[src/rtl/pipelined_prefix_adder.sv]
// rtl/pipelined_prefix_adder.sv - pipelined Kogge-Stone adder/subtractor with valid/ready handshake and sideband tag
//
// Purpose:
//   Kogge-Stone parallel-prefix add/subtract over a WIDTH+1 bit carry vector
//   (bit 0 is the effective carry-in). A pipeline rank is placed after every
//   REG_EVERY prefix layers. The last rank also forms sum/c_out/ovf and drives
//   the outputs straight from its registers.
//
// Optional feature:
//   PIPELINED_PREFIX_ADDER_SAT_EN - when defined, the last rank saturates sum
//   on signed overflow. ovf and c_out are reported unchanged.
//
// Ports:
//   clk        clock, rising edge
//   rst_n      synchronous active-low reset
//   in_valid   operation offered
//   in_ready   operation accepted this cycle when in_valid is also high
//   a, b       operands (WIDTH bits)
//   c_in       carry-in (add) / borrow-in (sub)
//   sub        0: a+b+c_in, 1: a-b-c_in
//   in_tag     sideband tag, returned with the result
//   out_valid  result available
//   out_ready  consumer accepts the result
//   sum        result (WIDTH bits)
//   c_out      raw carry out of the MSB (sub: 1 = no borrow)
//   ovf        two's-complement signed overflow
//   out_tag    tag of this result
module pipelined_prefix_adder #(
  parameter int WIDTH     = 8,
  parameter int REG_EVERY = 2,
  parameter int TAG_W     = 4
) (
  input  logic             clk,
  input  logic             rst_n,
  input  logic             in_valid,
  output logic             in_ready,
  input  logic [WIDTH-1:0] a,
  input  logic [WIDTH-1:0] b,
  input  logic             c_in,
  input  logic             sub,
  input  logic [TAG_W-1:0] in_tag,
  output logic             out_valid,
  input  logic             out_ready,
  output logic [WIDTH-1:0] sum,
  output logic             c_out,
  output logic             ovf,
  output logic [TAG_W-1:0] out_tag
);

  localparam int L  = $clog2(WIDTH + 1);
  localparam int R  = (L + REG_EVERY - 1) / REG_EVERY;
  localparam int RM = (R > 1) ? R - 1 : 1;

  // Applies prefix layers lo..hi to (G, A). Descending index order lets each
  // bit read its lower neighbour's value from the previous layer in place.
  function automatic logic [WIDTH:0] prefix_g(input logic [WIDTH:0] g_in,
                                              input logic [WIDTH:0] a_in,
                                              input int lo, input int hi);
    logic [WIDTH:0] g;
    logic [WIDTH:0] pa;
    g  = g_in;
    pa = a_in;
    for (int l = lo; l <= hi; l++) begin
      for (int i = WIDTH; i >= (1 << l); i--) begin
        g[i]  = g[i] | (pa[i] & g[i - (1 << l)]);
        pa[i] = pa[i] & pa[i - (1 << l)];
      end
    end
    return g;
  endfunction

  function automatic logic [WIDTH:0] prefix_a(input logic [WIDTH:0] a_in,
                                              input int lo, input int hi);
    logic [WIDTH:0] pa;
    pa = a_in;
    for (int l = lo; l <= hi; l++) begin
      for (int i = WIDTH; i >= (1 << l); i--) begin
        pa[i] = pa[i] & pa[i - (1 << l)];
      end
    end
    return pa;
  endfunction

  logic [WIDTH-1:0] beff;
  assign beff = sub ? ~b : b;

  // Intermediate rank storage (ranks 1..R-1); the last rank stores the result.
  logic [WIDTH:0]   g_q     [1:RM];
  logic [WIDTH:0]   a_q     [1:RM];
  logic [WIDTH-1:0] p_q     [1:RM];
  logic             amsb_q  [1:RM];
  logic             vld_q   [1:R];
  logic [TAG_W-1:0] tag_q   [1:R];
  logic [WIDTH-1:0] sum_q;
  logic             cout_q;
  logic             ovf_q;

  // adv[k]: rank k loads this cycle. Combinational chain from out_ready so
  // a bubble anywhere in the pipe is filled immediately.
  logic [R+1:1] adv;
  assign adv[R+1]  = out_ready;
  assign in_ready  = rst_n & adv[1];

  for (genvar k = 1; k <= R; k++) begin : g_rank
    localparam int LO = (k - 1) * REG_EVERY;
    localparam int HI = ((k * REG_EVERY < L) ? k * REG_EVERY : L) - 1;

    logic [WIDTH:0]   g_src;
    logic [WIDTH:0]   a_src;
    logic [WIDTH-1:0] p_src;
    logic             amsb_src;
    logic             vld_src;
    logic [TAG_W-1:0] tag_src;
    logic [WIDTH:0]   g_d;

    if (k == 1) begin : g_src_in
      // Position 0 is the carry-in: generates cin_eff, never propagates.
      assign g_src    = {a & beff, sub ^ c_in};
      assign a_src    = {a | beff, 1'b0};
      assign p_src    = a ^ beff;
      assign amsb_src = a[WIDTH-1];
      assign vld_src  = in_valid & in_ready;
      assign tag_src  = in_tag;
    end else begin : g_src_rank
      assign g_src    = g_q[k-1];
      assign a_src    = a_q[k-1];
      assign p_src    = p_q[k-1];
      assign amsb_src = amsb_q[k-1];
      assign vld_src  = vld_q[k-1];
      assign tag_src  = tag_q[k-1];
    end

    assign g_d    = prefix_g(g_src, a_src, LO, HI);
    assign adv[k] = ~vld_q[k] | adv[k+1];

    always_ff @(posedge clk) begin
      if (!rst_n) begin
        vld_q[k] <= 1'b0;
        tag_q[k] <= '0;
      end else if (adv[k]) begin
        vld_q[k] <= vld_src;
        tag_q[k] <= tag_src;
      end
    end

    if (k < R) begin : g_mid
      always_ff @(posedge clk) begin
        if (!rst_n) begin
          g_q[k]    <= '0;
          a_q[k]    <= '0;
          p_q[k]    <= '0;
          amsb_q[k] <= 1'b0;
        end else if (adv[k]) begin
          g_q[k]    <= g_d;
          a_q[k]    <= prefix_a(a_src, LO, HI);
          p_q[k]    <= p_src;
          amsb_q[k] <= amsb_src;
        end
      end
    end else begin : g_last
      logic [WIDTH-1:0] sum_raw;
      logic [WIDTH-1:0] sum_d;
      logic             ovf_d;
`ifdef PIPELINED_PREFIX_ADDER_SAT_EN
      logic [WIDTH-1:0] sat_min;
`endif

      always_comb begin
        sum_raw = p_src ^ g_d[WIDTH-1:0];
        // Operand MSBs equal exactly when p[MSB] is 0.
        ovf_d   = ~p_src[WIDTH-1] & (sum_raw[WIDTH-1] ^ amsb_src);
        sum_d   = sum_raw;
`ifdef PIPELINED_PREFIX_ADDER_SAT_EN
        sat_min            = '0;
        sat_min[WIDTH-1]   = 1'b1;
        if (ovf_d) begin
          sum_d = amsb_src ? sat_min : ~sat_min;
        end
`endif
      end

      always_ff @(posedge clk) begin
        if (!rst_n) begin
          sum_q  <= '0;
          cout_q <= 1'b0;
          ovf_q  <= 1'b0;
        end else if (adv[k]) begin
          sum_q  <= sum_d;
          cout_q <= g_d[WIDTH];
          ovf_q  <= ovf_d;
        end
      end
    end
  end

  assign out_valid = vld_q[R];
  assign out_tag   = tag_q[R];
  assign sum       = sum_q;
  assign c_out     = cout_q;
  assign ovf       = ovf_q;

endmodule
[config.mk]
export PLATFORM = ihp-sg13g2
export DESIGN_NAME = pipelined_prefix_adder
export DESIGN_NICKNAME = d
export VERILOG_FILES = /design/src/rtl/pipelined_prefix_adder.sv
export SDC_FILE = /design/constraint.sdc
export NUM_CORES = 1
export LEC_CHECK = 0
export BUFFER_PORTS_ARGS = -buffer_cell sg13g2_buf_2
export CAP_MARGIN = 20
export CORE_ASPECT_RATIO = 0.6
export CORE_UTILIZATION = 60
export CTS_CLUSTER_DIAMETER = 50
export DETAILED_ROUTE_END_ITERATION = 16
export HOLD_SLACK_MARGIN = 0.06
export PLACE_DENSITY = 0.86
export RECOVER_POWER = 25
export SLEW_MARGIN = 0
export SYNTH_ARGS = -nofsm -noshare
export SYNTH_HDL_FRONTEND = slang
export SYNTH_SLANG_ARGS = --single-unit
[constraint.sdc]
create_clock -name clk -period 2.75 [get_ports clk]
set_clock_uncertainty 0.15 [all_clocks]
set_input_delay 0.275 -clock clk [delete_from_list [all_inputs] [get_ports clk]]
set_output_delay 0.275 -clock clk [all_outputs]
set_load 0.005 [all_outputs]
**Word-level counts from Yosys, hierarchy flattened**

Memory sizes are Yosys's and may differ from the RTL's.
Index checks and enable logic that the tools add are counted.

- Muxes and demuxes: 16
- Bitwise logic cells: 78

Operator list:

| operator | number |
|---|---|
| 1-bit AND | 37 |
| 1-bit bitwise OR | 31 |
| 8-bit two-way mux | 2 |
| 8-bit bitwise XOR | 2 |
| 1-bit two-way mux | 10 |
| 9-bit two-way mux | 1 |
| 8-bit AND | 1 |
| 4-bit two-way mux | 2 |
| 8-bit inverter | 1 |
| 8-bit bitwise OR | 1 |
| 5-bit two-way mux | 1 |
| 1-bit inverter | 3 |
| 1-bit bitwise XOR | 2 |

- Logic and storage cells: 103
- Bits in registers: 10
- Bits in writable memories: 33
- Memories kept: 6

Memories:

| name | words | bits a word | rd ports | clocked after memory_dff | wr ports | RTL line | source |
|---|---|---|---|---|---|---|---|
| g_q | 1 | 9 | 1 | 0 | 1 | 88 | `logic [WIDTH:0] g_q [1:RM];` |
| p_q | 1 | 8 | 1 | 0 | 1 | 90 | `logic [WIDTH-1:0] p_q [1:RM];` |
| tag_q | 2 | 4 | 2 | 0 | 2 | 93 | `logic [TAG_W-1:0] tag_q [1:R];` |
| a_q | 1 | 5 | 1 | 0 | 1 | 89 | `logic [WIDTH:0] a_q [1:RM];` |
| vld_q | 2 | 1 | 2 | 0 | 2 | 92 | `logic vld_q [1:R];` |
| amsb_q | 1 | 1 | 1 | 0 | 1 | 91 | `logic amsb_q [1:RM];` |

**Depth between registers and ports, before layout**

Gate-level depths: netlist (run 1).

- Depth in word-level cells: 8
- Gate-level depth with buffers: 8

**Worst setup path after synthesis (run 1)**

Ideal clock, no wire load.

- Path kind: input to register
- From: input a[5]
- To: memory a_q[1][2] (netlist bit)
- Slack: 1572 ps
- Data arrival time: 912 ps
- Stages: 7
- Library setup time: 117 ps
- Required time: 2483 ps
- Path buffers: 1
- Cell sequence: buf_4 inv_1 a221oi_1 a21oi_1 or2_1 nor3_1 a21o_1

- Word-level cells in the longest chain between the ends: 4

RTL lines:

| element | RTL line | source |
|---|---|---|
| start: declaration | 37 | `input logic [WIDTH-1:0] a,` |
| 8-bit bitwise OR | 119 | `assign a_src = {a \| beff, 1'b0};` |
| 1-bit AND (2 in a row) | 78 | `pa[i] = pa[i] & pa[i - (1 << l)];` |
| 5-bit two-way mux (no source line) | n/a |  |
| end: declaration | 89 |  |

Every way passes these cells.

==> results of run 1 <==
final timing paths:
path,start,end,slack [ps],cells past startpoint
min,in_tag[0],tag_q[1][0],90,3
min reg2reg,g_q[1][7],g_q[1][7],140,2
max,vld_q[2],in_ready,1050,6
max reg2reg,vld_q[2],g_q[1][8],1240,8
power breakdown:
group          internal [W]  switching (W)
Sequential         0.000908      0.0000203
Combinational     0.0000757       0.000103
Clock              0.000126       0.000141
state kept, by name (all words and copies together) (netlist names), 2 cells and up:
signal,flops
a_q,5
p_q,8
sum,8
tag_q,8
g_q,9
vld_q,2
layout by cell type (no fill, tap or decap), types with 9 or more instances in the layout:
| cell | count |
|---|---|
| a21o_1 | 10 |
| a21oi_1 | 39 |
| a22oi_1 | 17 |
| buf_1 | 32 |
| buf_2 | 28 |
| buf_4 | 9 |
| dfrbpq_1 | 43 |
| inv_1 | 35 |
| nand2_1 | 18 |
| nand2b_1 | 10 |
| nor2_1 | 34 |
| nor3_1 | 9 |
| o21ai_1 | 17 |
| tiehi | 43 |
| xnor2_1 | 11 |
| xor2_1 | 11 |
metal layers:
| layer | part of all wire [%] | vias to the layer above | track usage, % |
|---|---|---|---|
| Metal1 | - | 1195 | - |
| Metal2 | 53 | 950 | 19.7 |
| Metal3 | 44 | 39 | 12.9 |
| Metal4 | 2.5 | 0 | 0.186 |
| Metal5 | 0 | - | 0 |
layout make-up:
| class | count | area, µm² | share of cell area, % |
|---|---|---|---|
| Clock inverter | 5 | 27.2 | 0.516 |
| Tie cell | 43 | 312 | 5.92 |
| Timing Repair Buffer | 61 | 503 | 9.53 |
| Inverter | 31 | 171 | 3.23 |
| Multi-Input combinational cell | 207 | 2020 | 38.4 |
| Sequential cell | 43 | 2110 | 39.9 |
| Clock buffer | 9 | 131 | 2.48 |
worst reg2reg max path, stage delays in order, from the launching register on:
cell and delay, ps:
dfrbpq_1 190, nor2b_1 280, nand2_2 120, nand2_2 90, inv_2 90, buf_1 150, nand3_1 90, a21o_1 120
nand4_1 90
through the flow:
stage               hold WS (ps)  area [µm²]
CTS                         79.8        5300
global placement             125        5130
global route                71.2        5270
floorplan                    112        4750
finish                      89.4        5270
detailed placement           128        5130
repair_timing:
action | CTS | global route
hold buffers | 1 | 0
gates resized for setup | 0 | 0
hold endpoints to repair | 1 | 0
cells by family after synthesis:
kind of cell | Yosys count
AO/OA/AOI/OAI | 90
XOR/XNOR | 22
buffers and inverters | 46
flip-flops | 43
multiplexers | 1
other | 1
AND/OR/NAND/NOR | 94
==> impl_results.md, run 1 <==
* Initial antenna violation count at 0
* CTS tree: done
* P per Cell Area at 260 mW/mm²
* Simple-gate share of the synthesized area at 17.3%
* Max VDD drop at 1.46 mV
* Synth top area share at 47.4%
* Initial Util at 62.4%
* Vias per inst at 5.47
* Leakage at 138 nW
* Share of cells above drive strength 1 at 10.3%
* Max-Cap Viols at 0
* Crit-path slowest cell: nor2b_1
* CTS root buf: buf_4
* WL Metal4 at 210 µm
* Core area at 0.00713 mm²
* Largest family of logic cells by synthesized area: compound AO/OA/AOI/OAI gates
* Syn_area_per_cell at 15.0 µm²
* ANT cells at 0
* Slew @ Worst Pin at 302 ps
* Synth Instances at 297
* Metal2 WL at 4450 µm
* Pre-CTS WS at 1180 ps
* Fin crit period at 1700 ps
* Most frequent CP cell: nand2_2
* Final Hold Violating Endpoints at 0
* # clock sinks at 43
* Flops & latches, synth at 43
* PnR worst setup slack at 1050 ps
* Clock Latency Late Sink at 230 ps
* Metal3 Wirelength at 3670 µm
* GPL Wtd Cong at 0.488
* Area grow syn2layout at 18.6%
* Mapped cell area at 0.00445 mm²
* Final setup violation count at 0
* Placed cell count at 384
* HPWL after DPL at 6700 µm
* Final core utilization at 74.0%
* XOR/XNOR share of the synthesized area at 7.18%
* CP cell instances: nor2b_1 -> nand2_2 -> nand2_2 -> inv_2 -> buf_1 -> buf_2
* DR WL/cell at 20.9 µm
* Fin crit share at 61.8%
* Cell family with most CP delay: simple AND/OR/NAND/NOR gates
* Data required, critical path at 2330 ps
* Die area at 0.0149 mm²
* Unrepaired setup endpoints after global routing: false
* Antenna-violating nets left at 0
* Die height at 102 µm
* # fillers at 356
* Critical path class: reg -> out
* # rows at 17
* CP max FO at 8
* Grt ovf at 0
* Peak Freq at 589 MHz
* DRC Markers at 0
* GRT Resource Usage Total at 7.97%
* Tap cells at 0
* Design Power at 0.00137 W
* Ports at 42
* Prevailing post-synth register cell: dfrbpq_1
* Yosys synthesis warning count at 1
* Critical Path Max Stage Delay at 280 ps
* Vias at 2184
* DRC violation total after the first TritonRoute iteration at 79
* First-pass GRT wire length at 13800 µm
* Worst Hold Class: in -> reg
* Vias in the first global route at 2271
* Routed wire length at 8330 µm
* CTS Buf Count at 9
* Max Slew Vio Count at 0
* CTS H-Tree Depth at 3
* Drt first pass iters at 4
* Final #Nets at 422
* Clock transition at path regs at 40 ps
* WP buf/inv at 3
* Top cells by count, synth: dfrbpq_1 (43), a21oi_1 (39), nor2_1 (34)
* Final std cells w/o fill at 399
* Ranking of synthesized cells by area: dfrbpq_1 (47%), a21oi_1 (8.0%), nor2_1 (5.5%)
* Die Wd at 146 µm
* IO buf count at 41
* Netlist cell types at 27
* WP data arrival at 1270 ps
* Mux cell area share after synthesis at 0.408%
* Slew headroom at 88.0%
* TNS Setup at 0 ps
* CTS Buffer Depth at 2
* Seq/Total Area, Yosys at 47.4%
* Pin count of the biggest net entering global routing at 9
* Status: complete, no violations
* Setup crit end kind: output port
* Post-CTS setup buffer count at 0
* Most frequent cell after synthesis: dfrbpq_1
* Compound-Gate Fraction of Synth Area at 20.7%
* CP Launch Type: flop
* Yosys top cell by area: dfrbpq_1
* Max-fanout violation count at 0
Power figures use the tool's default switching activity.
==> run 2: changes to the inputs <==
CORE_UTILIZATION = 51   (was 60)
PLACE_DENSITY = 0.78   (was 0.86)
clock period = 1.5 ns   (was 2.75 ns; I/O delays follow)
==> impl_results.md, run 2 (synthesis gave the netlist of run 1 again) <==
* Status: complete, no violations (unchanged)
* TNS Setup at 0 ps (unchanged)
* GPL Wtd Cong at 0.489 (was 0.488)
* Vias at 2207 (was 2184)
* CTS Buffer Depth at 2 (unchanged)
* Largest reg by FF count: g_q (unchanged)
* Final Hold Violating Endpoints at 0 (unchanged)
* Clock Latency Late Sink at 230 ps (about the same)
* CP max FO at 6 (was 8)
* Setup crit end kind: flop (was output port)
* Pre-CTS WS at 274 ps (was 1180 ps)
* P per Cell Area at 462 mW/mm² (was 260 mW/mm²)
* Fin crit share at 93.5%
* Ports at 42 (unchanged)
* Die Wd at 156 µm (was 146 µm)
* Critical path class: reg -> reg (was reg -> out)
* Peak Freq at 713 MHz
* Drt first pass iters at 4 (unchanged)
* Area grow syn2layout at 23.2% (was 18.6%)
* CTS Buf Count at 9 (unchanged)
* Placed cell count at 388 (was 384)
* DRC violation total after the first TritonRoute iteration at 81 (was 79)
* Final std cells w/o fill at 413 (was 399)
* # fillers at 419 (was 356)
* First-pass GRT wire length at 13500 µm (was 13800 µm)
* Grt ovf at 0 (unchanged)
* Slew headroom at 91.0% (was 88.0%)
* Tap cells at 0 (unchanged)
* CTS root buf: buf_4 (unchanged)
* CTS H-Tree Depth at 3 (unchanged)
* Final #Nets at 436 (was 422)
* Data required, critical path at 1460 ps (was 2330 ps)
* Clock transition at path regs at 40 ps (about the same)
* PnR worst setup slack at 97.3 ps (was 1050 ps)
* Final setup violation count at 0 (unchanged)
* Core area at 0.00816 mm² (was 0.00713 mm²)
* Antenna-violating nets left at 0 (unchanged)
* Vias per inst at 5.34 (was 5.47)
* Design Power at 0.00253 W (was 0.00137 W)
* Routed wire length at 8360 µm (was 8330 µm)
* DR WL/cell at 20.2 µm (was 20.9 µm)
* GRT Resource Usage Total at 7.10% (was 7.97%)
* Max FFs per register at 9 (unchanged)
* Slew @ Worst Pin at 225 ps (was 302 ps)
* CP Launch Type: flop (unchanged)
* Most frequent cells in the layout: dfrbpq_1 (43), tiehi (43), a21oi_1 (39) (unchanged)
* Share of cells above drive strength 1 at 10.7% (was 10.3%)
* Initial antenna violation count at 0 (unchanged)
* DRC Markers at 0 (unchanged)
* # rows at 18 (was 17)
* Max Slew Vio Count at 0 (unchanged)
* Fin crit period at 1400 ps
* Worst Hold Class: in -> reg (unchanged)
* Max-Cap Viols at 0 (unchanged)
* Die height at 107 µm (was 102 µm)
* Unrepaired setup endpoints after global routing: false (unchanged)
* Initial Util at 54.5% (was 62.4%)
* Post-CTS setup buffer count at 0 (unchanged)
* Max-fanout violation count at 0 (unchanged)
* IO buf count at 41 (unchanged)
* Pin count of the biggest net entering global routing at 9 (unchanged)
* CTS tree: done (unchanged)
* Vias in the first global route at 2288 (was 2271)
* Max VDD drop at 17.0 mV (was 1.46 mV)
* Leakage at 193 nW (was 138 nW)
* WP data arrival at 1360 ps (was 1270 ps)
* Die area at 0.0167 mm² (was 0.0149 mm²)
* # clock sinks at 43 (unchanged)
* ANT cells at 0 (unchanged)
* HPWL after DPL at 6820 µm (was 6700 µm)
run 2: changes by cell type in the layout (fill, tap and decap cells not counted):
cell           delta
dlygate4sd3_1    +10
buf_1             +2
buf_2             +1
buf_4             +1
nor2b_1           -1
nor2b_2           +1
run 2: path summary, 6_finish.rpt:
kind / from / end / slack, ps / cells past startpoint
max: vld_q[2] / vld_q[1] / 100 / 6
min reg2reg: a_q[1][3] / a_q[1][3] / 140 / 2
min: rst_n / g_q[1][3] / 80 / 4
max reg2reg: vld_q[2] / vld_q[1] / 100 / 6
run 2: layout make-up:
class / instances / area, µm² / area share [%]
clock inverters: 5 / 27.2 / 0.497
clock buffers: 9 / 131 / 2.38
inverters: 31 / 171 / 3.11
repair buffers: 75 / 704 / 12.8
tie cells: 43 / 312 / 5.70
flip-flops and latches: 43 / 2110 / 38.4
multi-input cells: 207 / 2030 / 37.0
run 2: layer usage:
layer   track usage [%]  routed length [µm]  vias up
Metal1                -                   -     1218
Metal2             17.5                4360      950
Metal3             11.7                3850       39
Metal4                0                 153        0
Metal5                0                   0        -
run 2: per-stage QoR:
step / util, % / area (µm²) / hold slack, ps
floorplan: - / 4750 / 84.6
CTS: 67.3 / 5500 / 67.8
global placement: 63.2 / 5160 / 126
global route: 67.1 / 5480 / 81.2
finish: 67.1 / 5480 / 82.6
detailed placement: 63.2 / 5160 / 132
run 2: critical path, cell delays in order (launching register included):
cell,delay (ps)
dfrbpq_1,180
nor2b_2,110
nand2_2,80
nor2_2,140
buf_1,170
a21o_1,100
dlygate4sd3_1,360
run 2: power by group:
group          internal (W)  total (W)  switching [W]
logic              0.000156   0.000344       0.000188
clock network      0.000230   0.000484       0.000254
registers           0.00166    0.00170      0.0000375
total               0.00205    0.00253       0.000479
run 2: what timing repair did:
| action | 4_1_cts | 5_1_grt |
|---|---|---|
| hold buffers | 11 | 0 |
| gates resized for setup | 0 | 2 |
| setup endpoints to repair | 0 | 1 |
| endpoints found under the hold margin | 13 | 0 |
==> run 3: changes to the inputs <==
RECOVER_POWER = 50   (was 25)
REMOVE_ABC_BUFFERS = 1   (was unset)
==> impl_results.md, run 3 (synthesis gave the netlist of run 1 again) <==
* Die height at 107 µm (unchanged)
* ANT cells at 0 (unchanged)
* Area grow syn2layout at 22.9% (was 23.2%)
* Peak Freq at 724 MHz (was 713 MHz)
* HPWL after DPL at 6480 µm (was 6820 µm)
* Unrepaired setup endpoints after global routing: false (unchanged)
* Final #Nets at 435 (was 436)
* Initial antenna violation count at 0 (unchanged)
* Cell family with most CP delay: buffers and inverters (unchanged)
* WHS Endpoint: p_q[1][0] (was g_q[1][3])
* Max-Cap Viols at 0 (unchanged)
* # clock sinks at 43 (unchanged)
* CP cell instances: dlygate4sd3_1 -> buf_1 -> inv_1 -> nor2_2 -> buf_2 -> buf_1 -> a22oi_1 -> inv_1 (was nor2b_2 -> nand2_2 -> nor2_2 -> buf_1 -> a21o_1 -> dlygate4sd3_1)
* GRT Resource Usage Total at 6.95% (was 7.10%)
* Vias per inst at 5.29 (was 5.34)
* CTS tree: done (unchanged)
* CTS H-Tree Depth at 3 (unchanged)
* DR WL/cell at 19.6 µm (was 20.2 µm)
* Initial Util at 54.5% (unchanged)
* Slew headroom at 90.3% (was 91.0%)
* HP Start: b[0] (was rst_n)
* First-pass GRT wire length at 13200 µm (was 13500 µm)
* CP max FO at 8 (was 6)
* Drt first pass iters at 4 (unchanged)
* Pin count of the biggest net entering global routing at 9 (unchanged)
* WP data arrival at 1340 ps (was 1360 ps)
* TNS Setup at 0 ps (unchanged)
* Seq. cell area at 0.00211 mm² (unchanged)
* CTS Buf Count at 9 (unchanged)
* Fin crit period at 1380 ps (was 1400 ps)
* Critical Path Max Stage Delay at 350 ps (was 360 ps)
* Placed cell count at 386 (was 388)
* Antenna-violating nets left at 0 (unchanged)
* Hold Path Cell Cnt at 5 (was 4)
* Most frequent cells in the layout: dfrbpq_1 (43), tiehi (43), a21oi_1 (39) (unchanged)
* CTS Buffer Depth at 2 (unchanged)
* # rows at 18 (unchanged)
* Status: complete, no violations (unchanged)
* Worst-case reg-to-reg path depth at 8 (was 6)
* Multi-input combinational cell area at 0.00203 mm² (unchanged)
* CP Launch Type: input port (was flop)
* Reg2Reg Launch Point: vld_q[2] (unchanged)
* Routed wire length at 8060 µm (was 8360 µm)
* Placed Area at 0.00515 mm² (was 0.00516 mm²)
* Grt ovf at 0 (unchanged)
* Tap cells at 0 (unchanged)
* Leakage at 192 nW (was 193 nW)
* Final std cells w/o fill at 412 (was 413)
* Core area at 0.00816 mm² (unchanged)
* DRC violation total after the first TritonRoute iteration at 65 (was 81)
* DRC Markers at 0 (unchanged)
* P per Cell Area at 461 mW/mm² (was 462 mW/mm²)
* Critical path class: in -> reg (was reg -> reg)
* # fillers at 426 (was 419)
* Setup crit end kind: flop (unchanged)
* Die Wd at 156 µm (unchanged)
* WP buf/inv at 6 (was 2)
* Max Slew Vio Count at 0 (unchanged)
* CTS root buf: buf_4 (unchanged)
* Final Hold Violating Endpoints at 0 (unchanged)
* Max-fanout violation count at 0 (unchanged)
* Data required, critical path at 1450 ps (was 1460 ps)
* Vias at 2180 (was 2207)
* Ports at 42 (unchanged)
* Clock Latency Late Sink at 220 ps (was 230 ps)
* Largest reg by FF count: g_q (unchanged)
* Vias in the first global route at 2217 (was 2288)
* Max FFs per register at 9 (unchanged)
* Crit-path slowest cell: dlygate4sd3_1 (unchanged)
* Reg-to-reg endpoint: p_q[1][2] (was vld_q[1])
* Slew @ Worst Pin at 244 ps (was 225 ps)
* Die area at 0.0167 mm² (unchanged)
* GPL Wtd Cong at 0.504 (was 0.489)
* Final setup violation count at 0 (unchanged)
* IO buf count at 41 (unchanged)
* Worst Hold Class: in -> reg (unchanged)
* FF-to-FF setup slack at 270 ps (was 100 ps)
* Clock transition at path regs at 40 ps (about the same)
* Fin crit share at 92.1% (was 93.5%)
* Final instance area at 0.00547 mm² (was 0.00548 mm²)
* Share of cells above drive strength 1 at 10.7% (about the same)
* Max VDD drop at 5.47 mV (was 17.0 mV)
## run 3: changes by cell type in the layout (fill, tap and decap cells not counted)
cell   delta
buf_1     -1
buf_2     +1
buf_4     -1
## run 3: through the flow
stage	hold WS [ps]	utilization [%]	total power [W]	setup WS [ps]
finish	125	67.0	0.00252	118
global route	141	67.0	0.00263	46.1
CTS	113	67.2	0.00254	63.7
detailed placement	130	63.1	0.00205	222
global placement	125	63.1	0.00204	288
floorplan	84.6	-	0.00191	44.9
## run 3: worst register-to-register path: stages (launching register included)
cell and delay (ps):
dfrbpq_1 180, nor2b_2 90, nand2_2 50, nand2_2 90, inv_2 100, buf_1 190, buf_2 160, a22oi_1 70
inv_1 40
## run 3: layout make-up
| class | count | share of cell area [%] |
|---|---|---|
| Tie cell | 43 | 5.71 |
| Inverter | 31 | 3.12 |
| Clock buffer | 9 | 2.39 |
| Timing Repair Buffer | 74 | 12.6 |
| Sequential cell | 43 | 38.5 |
| Clock inverter | 5 | 0.498 |
| Multi-Input combinational cell | 207 | 37.1 |
## run 3: routing by layer
layer / global-route usage [%] / wire length (µm)
Metal5: 0 / 0
Metal3: 11.3 / 3620
Metal2: 17.3 / 4320
Metal4: 0 / 112
## run 3: how the worst max path moves through the flow
stage,start,end,slack [ps],cells past startpoint
global route,rst_n,p_q[1][2],50,8
floorplan,vld_q[2],g_q[1][5],40,5
detailed placement,vld_q[2],p_q[1][2],220,8
CTS,out_ready,in_ready,60,8
finish,rst_n,tag_q[1][3],120,8
global placement,vld_q[2],g_q[1][0],290,8
## run 3: power breakdown
part	switching, W	internal [W]
logic	0.000184	0.000154
registers	0.0000363	0.00166
clock network	0.000251	0.000230
total	0.000471	0.00205
## run 3: timing repair
action	4_1_cts	5_1_grt
endpoints found under the hold margin	16	0
resized for setup	0	1
setup endpoints to repair	0	4
setup buffers	0	1
hold buffers	11	0
